--- src/rtl/door_lock_pkg.sv ---
// door_lock_pkg: shared types and width helpers for the keypad door-lock
// controller.
//   state_e   - controller state encoding
//   dl_dw     - bits per digit for a given key count (minimum 1)
//   dl_cnt_w  - bits needed to count 0..n inclusive (minimum 1)
//   dl_max    - larger of two integers, used to size the shared timer
package door_lock_pkg;

    typedef enum logic [2:0] {
        S_IDLE,
        S_UNLOCKED,
        S_DENIED,
        S_LOCKOUT,
        S_NEW_CODE,
        S_CONFIRM_CODE
    } state_e;

    function automatic int dl_dw(input int n);
        return (n <= 2) ? 1 : $clog2(n);
    endfunction

    function automatic int dl_cnt_w(input int n);
        return (n < 1) ? 1 : $clog2(n + 1);
    endfunction

    function automatic int dl_max(input int a, input int b);
        return (a > b) ? a : b;
    endfunction

endpackage

--- src/rtl/door_lock_edge_detect.sv ---
// door_lock_edge_detect: registers a vector of inputs and flags per-bit
// transitions between the last two registered samples.
//   clk      - rising-edge clock
//   reset_n  - synchronous active-low reset; both samples load RST_VAL so no
//              spurious edge appears after reset
//   in_i     - raw (already synchronised) inputs
//   level_o  - registered input level
//   rise_o   - registered 0->1 transition, one cycle wide
//   fall_o   - registered 1->0 transition, one cycle wide
module door_lock_edge_detect #(
    parameter int             W       = 1,
    parameter logic [W-1:0]   RST_VAL = '0
) (
    input  logic         clk,
    input  logic         reset_n,
    input  logic [W-1:0] in_i,
    output logic [W-1:0] level_o,
    output logic [W-1:0] rise_o,
    output logic [W-1:0] fall_o
);

    logic [W-1:0] in_q;
    logic [W-1:0] prev_q;

    always_ff @(posedge clk) begin
        if (!reset_n) begin
            in_q   <= RST_VAL;
            prev_q <= RST_VAL;
        end else begin
            in_q   <= in_i;
            prev_q <= in_q;
        end
    end

    assign level_o = in_q;
    assign rise_o  = in_q & ~prev_q;
    assign fall_o  = ~in_q & prev_q;

endmodule

--- src/rtl/door_lock_ctrl.sv ---
// door_lock_ctrl: keypad door-lock controller. Collects a CODE_LEN-digit
// entry from active-low keys, checks it against the stored code, drives the
// unlock / alarm indicators, enforces a wrong-attempt lockout and supports a
// change-and-confirm flow for replacing the stored code.
//   clk          - rising-edge clock
//   reset_n      - synchronous active-low reset
//   key          - active-low key buttons, key i enters digit i
//   enter        - rising edge submits the entry (IDLE, NEW_CODE)
//   change       - rising edge while unlocked starts a code change
//   confirm      - rising edge submits the confirmation entry
//   green_LED    - door unlocked (held through the change flow)
//   red_LED      - wrong code / confirmation mismatch, or lockout
//   green_led2   - one-cycle pulse when a new code is committed
//   entry_digits - entry buffer, digit 0 in the MSBs
//   entry_cnt    - digits entered so far
//   tries_left   - wrong attempts remaining before lockout
module door_lock_ctrl
    import door_lock_pkg::*;
#(
    parameter int CODE_LEN       = 4,
    parameter int NUM_KEYS       = 4,
    parameter logic [CODE_LEN*dl_dw(NUM_KEYS)-1:0] DEFAULT_CODE = '0,
    parameter int MAX_TRIES      = 3,
    parameter int UNLOCK_CYCLES  = 8,
    parameter int LOCKOUT_CYCLES = 16
) (
    input  logic                                  clk,
    input  logic                                  reset_n,
    input  logic [NUM_KEYS-1:0]                   key,
    input  logic                                  enter,
    input  logic                                  change,
    input  logic                                  confirm,
    output logic                                  green_LED,
    output logic                                  red_LED,
    output logic                                  green_led2,
    output logic [CODE_LEN*dl_dw(NUM_KEYS)-1:0]   entry_digits,
    output logic [dl_cnt_w(CODE_LEN)-1:0]         entry_cnt,
    output logic [dl_cnt_w(MAX_TRIES)-1:0]        tries_left
);

    localparam int DW  = dl_dw(NUM_KEYS);
    localparam int EW  = CODE_LEN * DW;
    localparam int CW  = dl_cnt_w(CODE_LEN);
    localparam int TW  = dl_cnt_w(MAX_TRIES);
    localparam int TMW = dl_cnt_w(dl_max(UNLOCK_CYCLES, LOCKOUT_CYCLES));

    // ---------------- input edge detection ----------------
    logic [NUM_KEYS-1:0] key_lvl, key_fall, key_rise_unused;
    logic [2:0]          ctl_rise, ctl_lvl_unused, ctl_fall_unused;

    door_lock_edge_detect #(.W(NUM_KEYS), .RST_VAL({NUM_KEYS{1'b1}})) u_key_ed (
        .clk     (clk),
        .reset_n (reset_n),
        .in_i    (key),
        .level_o (key_lvl),
        .rise_o  (key_rise_unused),
        .fall_o  (key_fall)
    );

    door_lock_edge_detect #(.W(3), .RST_VAL(3'b000)) u_ctl_ed (
        .clk     (clk),
        .reset_n (reset_n),
        .in_i    ({enter, change, confirm}),
        .level_o (ctl_lvl_unused),
        .rise_o  (ctl_rise),
        .fall_o  (ctl_fall_unused)
    );

    logic enter_rise, change_rise, confirm_rise;
    assign enter_rise   = ctl_rise[2];
    assign change_rise  = ctl_rise[1];
    assign confirm_rise = ctl_rise[0];

    // A press counts only when the falling key is the only key held low;
    // forcing the falling bit high must leave an all-ones level vector.
    logic          press_vld;
    logic [DW-1:0] press_digit;

    always_comb begin
        press_vld   = 1'b0;
        press_digit = '0;
        for (int i = 0; i < NUM_KEYS; i++) begin
            if (key_fall[i] && ((key_lvl | (NUM_KEYS'(1) << i)) == {NUM_KEYS{1'b1}})) begin
                press_vld   = 1'b1;
                press_digit = DW'(i);
            end
        end
    end

    // ---------------- state and datapath registers ----------------
    state_e          state_q, state_d;
    logic [EW-1:0]   entry_q, entry_d;
    logic [CW-1:0]   cnt_q, cnt_d;
    logic            ovf_q, ovf_d;
    logic [EW-1:0]   code_q, code_d;
    logic [EW-1:0]   cand_q, cand_d;
    logic [TW-1:0]   tries_q, tries_d;
    logic [TMW-1:0]  timer_q, timer_d;
    logic            commit_q, commit_d;

    logic entry_full, entry_ok, accept;

    assign entry_full = (cnt_q == CW'(CODE_LEN));
    assign entry_ok   = entry_full && !ovf_q;
    // Enter in the same cycle as a press wins; the press is dropped.
    assign accept     = press_vld && !enter_rise &&
                        (state_q == S_IDLE || state_q == S_NEW_CODE ||
                         state_q == S_CONFIRM_CODE);

    always_comb begin
        state_d  = state_q;
        tries_d  = tries_q;
        code_d   = code_q;
        cand_d   = cand_q;
        commit_d = 1'b0;
        entry_d  = entry_q;
        cnt_d    = cnt_q;
        ovf_d    = ovf_q;
        timer_d  = timer_q;

        case (state_q)
            S_IDLE: begin
                if (enter_rise) begin
                    if (entry_ok && entry_q == code_q) begin
                        state_d = S_UNLOCKED;
                        tries_d = TW'(MAX_TRIES);
                    end else begin
                        state_d = S_DENIED;
                        if (tries_q != '0) tries_d = tries_q - TW'(1);
                    end
                end
            end
            S_UNLOCKED: begin
                if (change_rise)                                state_d = S_NEW_CODE;
                else if (timer_q == TMW'(UNLOCK_CYCLES - 1))    state_d = S_IDLE;
            end
            S_DENIED: begin
                state_d = (tries_q == '0) ? S_LOCKOUT : S_IDLE;
            end
            S_LOCKOUT: begin
                if (timer_q == TMW'(LOCKOUT_CYCLES - 1)) begin
                    state_d = S_IDLE;
                    tries_d = TW'(MAX_TRIES);
                end
            end
            S_NEW_CODE: begin
                if (enter_rise) begin
                    if (entry_ok) begin
                        cand_d  = entry_q;
                        state_d = S_CONFIRM_CODE;
                    end else begin
                        state_d = S_DENIED;
                    end
                end
            end
            S_CONFIRM_CODE: begin
                if (confirm_rise) begin
                    if (entry_ok && entry_q == cand_q) begin
                        code_d   = cand_q;
                        commit_d = 1'b1;
                        state_d  = S_IDLE;
                    end else begin
                        state_d  = S_DENIED;
                    end
                end
            end
            default: state_d = S_IDLE;
        endcase

        // Entry buffer and timer restart on every state change.
        if (state_d != state_q) begin
            entry_d = '0;
            cnt_d   = '0;
            ovf_d   = 1'b0;
            timer_d = '0;
        end else begin
            if (state_q == S_UNLOCKED || state_q == S_LOCKOUT)
                timer_d = timer_q + TMW'(1);
            if (accept) begin
                if (entry_full) begin
                    ovf_d = 1'b1;
                end else begin
                    for (int p = 0; p < CODE_LEN; p++)
                        if (cnt_q == CW'(p))
                            entry_d[(CODE_LEN-1-p)*DW +: DW] = press_digit;
                    cnt_d = cnt_q + CW'(1);
                end
            end
        end
    end

    always_ff @(posedge clk) begin
        if (!reset_n) begin
            state_q  <= S_IDLE;
            entry_q  <= '0;
            cnt_q    <= '0;
            ovf_q    <= 1'b0;
            code_q   <= DEFAULT_CODE;
            cand_q   <= '0;
            tries_q  <= TW'(MAX_TRIES);
            timer_q  <= '0;
            commit_q <= 1'b0;
        end else begin
            state_q  <= state_d;
            entry_q  <= entry_d;
            cnt_q    <= cnt_d;
            ovf_q    <= ovf_d;
            code_q   <= code_d;
            cand_q   <= cand_d;
            tries_q  <= tries_d;
            timer_q  <= timer_d;
            commit_q <= commit_d;
        end
    end

    // ---------------- outputs ----------------
    assign green_LED    = (state_q == S_UNLOCKED) || (state_q == S_NEW_CODE) ||
                          (state_q == S_CONFIRM_CODE);
    assign red_LED      = (state_q == S_DENIED) || (state_q == S_LOCKOUT);
    assign green_led2   = commit_q;
    assign entry_digits = entry_q;
    assign entry_cnt    = cnt_q;
    assign tries_left   = tries_q;

endmodule

--- config.mk ---
export PLATFORM = asap7
export DESIGN_NAME = door_lock_ctrl
export DESIGN_NICKNAME = d
export VERILOG_FILES = /design/src/rtl/door_lock_pkg.sv /design/src/rtl/door_lock_edge_detect.sv /design/src/rtl/door_lock_ctrl.sv
export SDC_FILE = /design/constraint.sdc
export NUM_CORES = 1
export LEC_CHECK = 0
export ABC_AREA = 1
export BUFFER_PORTS_ARGS = -buffer_cell BUFx2_ASAP7_75t_R
export CORE_AREA = 1 1 13.3 13.5
export CORNER = BC
export CTS_BUF_LIST = BUFx4_ASAP7_75t_R
export CTS_CLUSTER_DIAMETER = 5
export DETAILED_ROUTE_END_ITERATION = 10
export DIE_AREA = 0 0 14.3 14.5
export SLEW_MARGIN = 20
export SYNTH_ARGS = -nofsm -noshare
export SYNTH_HDL_FRONTEND = slang
export SYNTH_SLANG_ARGS = --single-unit
--- constraint.sdc ---
# times in ps, capacitances in fF
create_clock -name clk -period 280 [get_ports clk]
set_clock_uncertainty 5 [all_clocks]
set_input_delay 70 -clock clk [delete_from_list [all_inputs] [get_ports clk]]
set_output_delay 70 -clock clk [all_outputs]
set_load 2 [all_outputs]
==> results, run 1 <==
- The clock drives 53 sinks.
- The share of flip-flops with an asynchronous set or reset after synthesis is 0%.
- STA puts the critical path data required time at 309 ps.
- The critical-path maximum fanout is 17.
- The top-level I/O count is 25.
- The TritonCTS clock tree is built.
- Compared with the post-synthesis result, the final layout area differs by 9.58%.
- Setup repair after global routing left no endpoint under its margin.
- In this run the power density over the cells is 10,500 mW/mm2.
- The total number of vias is 2,422.
- The area of the die is 207 um2.
- The remaining number of nets flagged by the antenna check after routing is 0.
- Dividing the synthesized area by the synthesized cell count gives 0.139 um2.
- The tool flagged a number of max-cap violations equal to 0.
- The library cell with the highest instance count after synthesis is DFFHQNx1_ASAP7_75t_R.
- Wire segments on M3 add up to 340 um in the final route.
- The number of rows in the core area is 46.
- The top layer used by detailed routing is M5.
- The number of antenna diodes in the final layout is 0.
- The initial standard-cell utilization of the core is 29.3%.
- For this run, design rule violations remaining after detail routing come to 0.
- The total iterations of the first detailed-routing run is 3.
- The maximum vdd drop is 2640 uV.
- The total count of hold-check failures in the final report was 0.
- The share of the cycle needed by the critical path after routing is 88.5%.
- The count of cells resized by post-cts repair is 0.
- The maximum clock insertion buffer count is 2.
- The type of the worst setup path is flop to flop.
- The insertion delay of the later-clocked pin in the worst-skew pair is 45 ps.
- The number of standard cells after synthesis is 322.
- Dividing the detail-routed via count by the number of cells gives 5.50.
- The via count of the first global-routing pass is 2,433.
- Setup violations remaining at the end of the flow were counted as 0.
- The netlist uses 31 different library cells.
- Data on the critical path arrives at its endpoint at 276 ps.
- The first global-routing pass estimated 1150 um of wire.
- The H-tree depth reported by CTS is 2.
- The y dimension of the die is 14.5 um.
- The number of clock buffers inserted by TritonCTS is 5.
- For this run, the top clock speed supported by timing is 4040 MHz.
- Yosys attributes the largest share of cell area to DFFHQNx1_ASAP7_75t_R 35%, NOR2x1_ASAP7_75t_R 9.2%, NOR3x2_ASAP7_75t_R 7.8%.
- The analysis attributes to cell leakage a power of 29.4 nW.
- The sum of routed wire segments on M2 is 303 um.
- In this run, the number of DRC markers left after iteration 0 of detailed routing was 26.
- The worst register-to-register path has a setup slack of 32 ps.
- The mapped netlist covers 44.6 um2.
- The critical path endpoint category is a flop.
- The estimated wirelength of the detail-placed design is 533 um.
- The buffer count from post-CTS setup fixing is 0.
- The combined global-route utilization of all metal layers is 4.32%.
- The max-slew violation count came to 0.
- Global routing finished with a remaining overflow of 0.
- The die is 14.3 um wide.
- Counting instances in the post-synthesis netlist gives the leading cell types as 53 x DFFHQNx1_ASAP7_75t_R, 47 x NOR2x1_ASAP7_75t_R, 42 x INVx1_ASAP7_75t_R, 26 x NAND2x1_ASAP7_75t_R, 19 x AND2x2_ASAP7_75t_R.
- The layout has 708 filler cells.
- The number of synthesized register bits is 53.
- In the final design database the tool counted 356 nets.
- Wires add up to 692 um.
- The worst-margin pin slew is 77.0 ps.
- The most used flip-flop cell after synthesis is DFFHQNx1_ASAP7_75t_R.
- The clock transition at the register clock pins on the worst setup and hold paths after CTS is 22 ps.
- The pin count of the biggest net entering global routing is 21.
- The register area is 15.5 um2.
- The number of input and output port buffers inserted is 24.
- Headroom to the max-slew limit came out at 75.9%.
- The number of nets in the synthesized netlist is 331.
- The fraction of layout cells with a size suffix above 1 is 33.3%.
- Dividing the detail-routed wire length by the instance count gives 1.57 um.
- The run finished with clean final reports.
- The worst setup path is launched from a flop.
- Setup total negative slack on the finished layout was measured at 0 ps.
- For this run, the number of Yosys warnings is 1.
- The synthesized design devotes to its leading area cell type 34.7% of total area.
- The area of the placeable core is 152 um2.
- Wire segments on M4 add up to 26 um in the final route.
- In the final layout, the multi-input gates occupy 25.6 um2.
- Sequential elements use 34.7% of the synthesized area.
- The routed design could run at a clock period as short as 248 ps.
- In this run the worst hold path is classified as primary input to flop.
- The hold buffer count at CTS is 0.
- Summing internal, switching and leakage power gives 0.512 mW.
- The global placement routability congestion is 0.525.
- The clock root buffer master is BUFx4_ASAP7_75t_R.
- The cell taking the most area after synthesis is DFFHQNx1_ASAP7_75t_R.
[cell type report]
class,instances,share of cell area [%]
tap,92,5.49
multi-input combinational,212,52.4
clock inverter,3,0.447
clock buffer,5,1.04
inverter,46,4.30
timing repair buffer,29,4.71
sequential,53,31.6
[report_power, final]
part	leakage, nW	internal (mW)	switching [mW]	total, mW
logic	20.5	0.0257	0.0435	0.0692
registers	8.42	0.289	0.00693	0.296
clock network	0.527	0.0489	0.0982	0.147
total	29.4	0.363	0.149	0.512
[logic make-up after synthesis]
logic type	Yosys count	synth area share, %
DFF	53	34.7
AOI/OAI and AO/OA	47	11.5
and+or+nand+nor	142	37.6
buffers and inverters	57	7.94
xor gates and xnor gates	23	8.27
[cell usage in the layout (no fill, tap or decap), types with 5 or more instances in the layout]
| cell type | instances |
|---|---|
| AND2x2_ASAP7_75t_R | 19 |
| AND3x1_ASAP7_75t_R | 6 |
| AO21x1_ASAP7_75t_R | 13 |
| AOI21x1_ASAP7_75t_R | 17 |
| BUFx2_ASAP7_75t_R | 24 |
| BUFx4_ASAP7_75t_R | 5 |
| DFFHQNx1_ASAP7_75t_R | 53 |
| INVx1_ASAP7_75t_R | 42 |
| NAND2x1_ASAP7_75t_R | 26 |
| NAND3x1_ASAP7_75t_R | 9 |
| NOR2x1_ASAP7_75t_R | 47 |
| NOR3x1_ASAP7_75t_R | 9 |
| NOR3x2_ASAP7_75t_R | 12 |
| OA211x2_ASAP7_75t_R | 8 |
| OAI21x1_ASAP7_75t_R | 6 |
| OR2x2_ASAP7_75t_R | 5 |
| XNOR2x2_ASAP7_75t_R | 5 |
| XOR2x2_ASAP7_75t_R | 18 |
[flip-flops by register name (all words and copies together) (netlist names)]
| name | count |
|---|---|
| cand_q | 8 |
| code_q | 8 |
| entry_digits | 8 |
| timer_q | 5 |
| u_key_ed.level_o | 4 |
| u_key_ed.prev_q | 4 |
| entry_cnt | 3 |
| state_q | 3 |
| u_ctl_ed.level_o | 3 |
| u_ctl_ed.prev_q | 3 |
| tries_left | 2 |
| green_led2 | 1 |
| ovf_q | 1 |
[worst max-delay path: stages (launching register included)]
cell and delay, ps:
DFFHQNx1_ASAP7_75t_R 69, INVx2_ASAP7_75t_R 19, AND3x4_ASAP7_75t_R 24, AOI21x1_ASAP7_75t_R 13, NAND3x1_ASAP7_75t_R 22, NOR2x2_ASAP7_75t_R 14, AOI21x1_ASAP7_75t_R 14, NAND2x2_ASAP7_75t_R 8
BUFx6f_ASAP7_75t_R 24, NOR3x1_ASAP7_75t_R 13
[path summary, 6_finish.rpt]
path	end	cells past startpoint	start
min reg2reg	u_key_ed.prev_q[2]	1	u_key_ed.level_o[2]
min	u_ctl_ed.level_o[2]	2	enter
max	timer_q[4]	9	state_q[1]
max reg2reg	timer_q[4]	9	state_q[1]
[metal layers]
metal	vias to the layer above	track usage, %
M2	1301	9.52
M5	0	1.34
M1	1045	-
M3	59	8.86
M4	17	1.23
M6	0	0
M7	-	0
[through the flow]
| step | cell area (um2) | cells | util, % | hold WS [ps] | worst slack [ps] |
|---|---|---|---|---|---|
| CTS | 48.9 | 440 | 32.1 | 29.1 | 35.6 |
| floorplan | 44.6 | 322 | - | 30.5 | 50.6 |
| global placement | 48.1 | 432 | 31.6 | 31.6 | 37.8 |
| global route | 48.9 | 440 | 32.1 | 28.1 | 21.1 |
| detailed placement | 48.1 | 432 | 31.6 | 32.2 | 33.5 |
| finish | 48.9 | 440 | 32.1 | 29.7 | 32.3 |
Power figures use the tool's default switching activity.
==> run 2: changes to the inputs <==
--- a/config.mk
+++ b/config.mk
@@ -13,6 +13,7 @@
 export CTS_CLUSTER_DIAMETER = 5
 export DETAILED_ROUTE_END_ITERATION = 10
 export DIE_AREA = 0 0 14.3 14.5
+export SETUP_SLACK_MARGIN = 50.0
 export SLEW_MARGIN = 20
 export SYNTH_ARGS = -nofsm -noshare
 export SYNTH_HDL_FRONTEND = slang
==> results, run 2 (synthesized netlist as in run 1, its figures left out) <==
- The type of the most critical hold path is primary input to flop.
- The maximum clock insertion buffer count was 2 (unchanged).
- The number of rows in the core area is 46 (unchanged).
- Setup repair after global routing could not meet its margin everywhere.
- The pre-CTS worst setup slack is 33.5 ps (unchanged).
- The number of violations of the max-capacitance limit is 0 (unchanged).
- The final core area utilization is 33.4% (+1.3 points).
- The filler cell count came to 712 (+0.56%).
- The leakage power figure was 32.3 nW (+9.8%).
- In the layout the commonest cells are 48 x DFFHQNx1_ASAP7_75t_R, 47 x NOR2x1_ASAP7_75t_R, 42 x INVx1_ASAP7_75t_R.
- The overall routed net length is 709 um (+2.5%).
- The clock transition at the register clock pins on the worst setup and hold paths after CTS came to 22 ps (about the same).
- The setup TNS after final layout is 0 ps (unchanged).
- The worst hold slack across all endpoints is 29.9 ps (+0.205 ps).
- The total clock sinks came to 53 (unchanged).
- The most used cell along the critical path is AOI21x1_ASAP7_75t_R.
- The total number of vias is 2,502 (+3.3%).
- The total number of nets in the final design is 370 (+3.9%).
- The remaining number of nets flagged by the antenna check after routing was 0 (unchanged).
- The setup slack of the most critical reg-to-reg path is 52 ps (+20 ps).
- The H-tree depth reported by CTS is 2 (unchanged).
- The time the worst path needs with I/O delays and setup is 228 ps (-20.2 ps).
- Compared with the post-synthesis result, the final layout area differs by 13.9%.
- The critical-path maximum fanout was 17 (unchanged).
- The run finished with clean final reports.
- The number of clock buffers inserted by TritonCTS came to 5 (unchanged).
- The worst path setup slack after routing is 52.5 ps (+20.2 ps).
- The total area of multi-input combinational cells is 25.9 um2 (+0.97%).
- The TritonCTS clock tree is built.
- Walking the worst path, the cells encountered are INVx3 > AND3x4 > AOI21x1 > NAND3x1 > NOR2x2 > AOI21x1 > NAND2x2 > BUFx12f > NOR3x1.
- The remaining max-slew budget at the tightest pin is 78.9% (+3.0 points).
- The depth of the worst hold-timing path came to 2 (unchanged).
- The data required time of the critical path is 309 ps (about the same).
- The worst-margin pin slew was 67.4 ps (-9.68 ps).
- The via count of the first global-routing pass came to 2,472 (+1.6%).
- The chip width was 14.3 um (unchanged).
- The global placement routability congestion is 0.525 (unchanged).
- The power density normalized to cell area is 10,200 mW/mm2 (-2.3%).
- The arrival time reported for the critical path endpoint came to 257 ps (-20 ps).
- The number of DRC violations after detailed-routing iteration 0 was 67 (+160%).
- The register area was 15.5 um2 (+0.47%).
- The pin count of the biggest net entering global routing is 21 (unchanged).
- The average vias per placed instance is 5.51 (+0.12%).
- The estimated wirelength of the detail-placed design was 533 um (unchanged).
- The maximum single-stage delay on the critical path came to 59 ps (-10 ps).
- The area of the die is 207 um2 (unchanged).
- The detailed-route DRC error count was 0 (unchanged).
- The top achievable clock speed came to 4390 MHz (+8.9%).
- The setup-violating endpoint count in the final report was 0 (unchanged).
- The number of input and output port buffers inserted was 24 (unchanged).
- The total iterations of the first detailed-routing run is 3 (unchanged).
- The maximum vdd drop is 2770 uV (+5.0%).
- The wire length of the first global-routing pass is 1170 um (+1.2%).
- The top-level I/O count is 25 (unchanged).
- The clock root buffer master is BUFx4_ASAP7_75t_R.
- The endpoint identified for the worst register-to-register timing path is entry_digits[7].
- The worst reg2reg path startpoint is state_q[0].
- The share of the cycle needed by the critical path after routing is 81.3% (-7.2 points).
- The worst hold path terminates at u_ctl_ed.level_o[2].
- The fraction of layout cells with a size suffix above 1 is 37.8% (+4.5 points).
- The worst setup path is launched from a flop.
- The max-slew violation count is 0 (unchanged).
- The commonest non-fill, non-tap cell in the layout is DFFHQNx1_ASAP7_75t_R.
- The combined global-route utilization of all metal layers was 4.36% (+0.044 points).
- The y dimension of the die is 14.5 um (unchanged).
- The initial standard-cell utilization of the core was 29.3% (unchanged).
- In this run the most critical hold path is launched from enter.
- The area of the placeable core is 152 um2 (unchanged).
- The cell type of the slowest stage on the worst timing path is DFFHQNx2_ASAP7_75t_R.
- The number of cells on the worst reg-to-reg path is 9 (unchanged).
- The number of diodes added for antenna fixing was 0 (unchanged).
- The average detailed-routed wire length per instance is 1.56 um (-0.70%).
- The remaining global-route overflow came to 0 (unchanged).
- The worst setup path is captured at a flop.
- The worst setup path is of the flop to flop kind.
- The insertion delay of the later-clocked pin in the worst-skew pair is 45 ps (about the same).
- The total count of hold-check failures in the final report is 0 (unchanged).
[run 2: cell types whose count changed in the layout (fill, tap and decap cells not counted)]
cell,previous run,this run
BUFx6f_ASAP7_75t_R,2,3
NAND2x1_ASAP7_75t_R,26,25
AND2x2_ASAP7_75t_R,19,18
BUFx2_ASAP7_75t_R,24,23
BUFx3_ASAP7_75t_R,3,15
DFFHQNx2_ASAP7_75t_R,0,5
AND2x4_ASAP7_75t_R,0,1
BUFx12f_ASAP7_75t_R,0,1
NOR3x2_ASAP7_75t_R,12,13
NOR3x1_ASAP7_75t_R,9,8
NAND2x2_ASAP7_75t_R,2,3
BUFx10_ASAP7_75t_R,0,1
DFFHQNx1_ASAP7_75t_R,53,48
[run 2: how the worst max path moves through the flow]
| stage | start | endpoint | slack [ps] | depth (start not counted) |
|---|---|---|---|---|
| 2_1_floorplan | entry_cnt[0] | entry_digits[0] | 51 | 9 |
| 3_3_place_gp | state_q[1] | entry_digits[3] | 38 | 10 |
| 3_5_place_dp | state_q[1] | timer_q[4] | 34 | 10 |
| 4_1_cts | state_q[0] | green_LED | 49 | 3 |
| 5_1_grt | state_q[2] | green_LED | 48 | 4 |
| 6_report | state_q[0] | entry_digits[7] | 52 | 9 |
[run 2: critical path, delay by kind of cell (launching register included)]
family,cells,cell delay (ps)
AO/OA/AOI/OAI,2,27
buffers and inverters,2,31
flip-flops,1,59
AND/OR/NAND/NOR,5,81
[run 2: repair_timing]
item	4_1_cts	5_1_grt
pin swaps	1	4
setup endpoints to repair	19	19
gates resized for setup	7	8
hold buffers	0	0
setup buffers	6	8
[run 2: layout make-up]
type                    instances  area share, %
clock inverters                 3          0.431
repair buffers                 43           7.67
clock buffers                   5           1.00
well taps                      92           5.28
multi-input cells             212           50.9
flip-flops and latches         53           30.6
inverters                      46           4.13
[run 2: metal layers]
metal,track usage [%],vias to the layer above,wire length [um]
M1,-,1072,-
M2,9.55,1357,304
M3,9.02,56,353
M4,1.23,17,29
M5,1.34,0,21
M6,0,0,0
M7,0,-,0
[run 2: power breakdown]
part	total, mW	internal, mW	switching [mW]	leakage [nW]
combinational	0.0774	0.0313	0.0461	23.1
clock	0.147	0.0489	0.0982	0.527
sequential	0.295	0.289	0.00604	8.64
total	0.520	0.369	0.150	32.3
[run 2: through the flow]
| stage | cell area, um2 | instances | power, mW |
|---|---|---|---|
| 2_1_floorplan | 44.6 | 322 | 0.371 |
| 3_5_place_dp | 48.1 | 432 | 0.378 |
| 5_1_grt | 50.8 | 454 | 0.533 |
| 6_report | 50.8 | 454 | 0.520 |
| 4_1_cts | 49.6 | 446 | 0.520 |
| 3_3_place_gp | 48.1 | 432 | 0.377 |
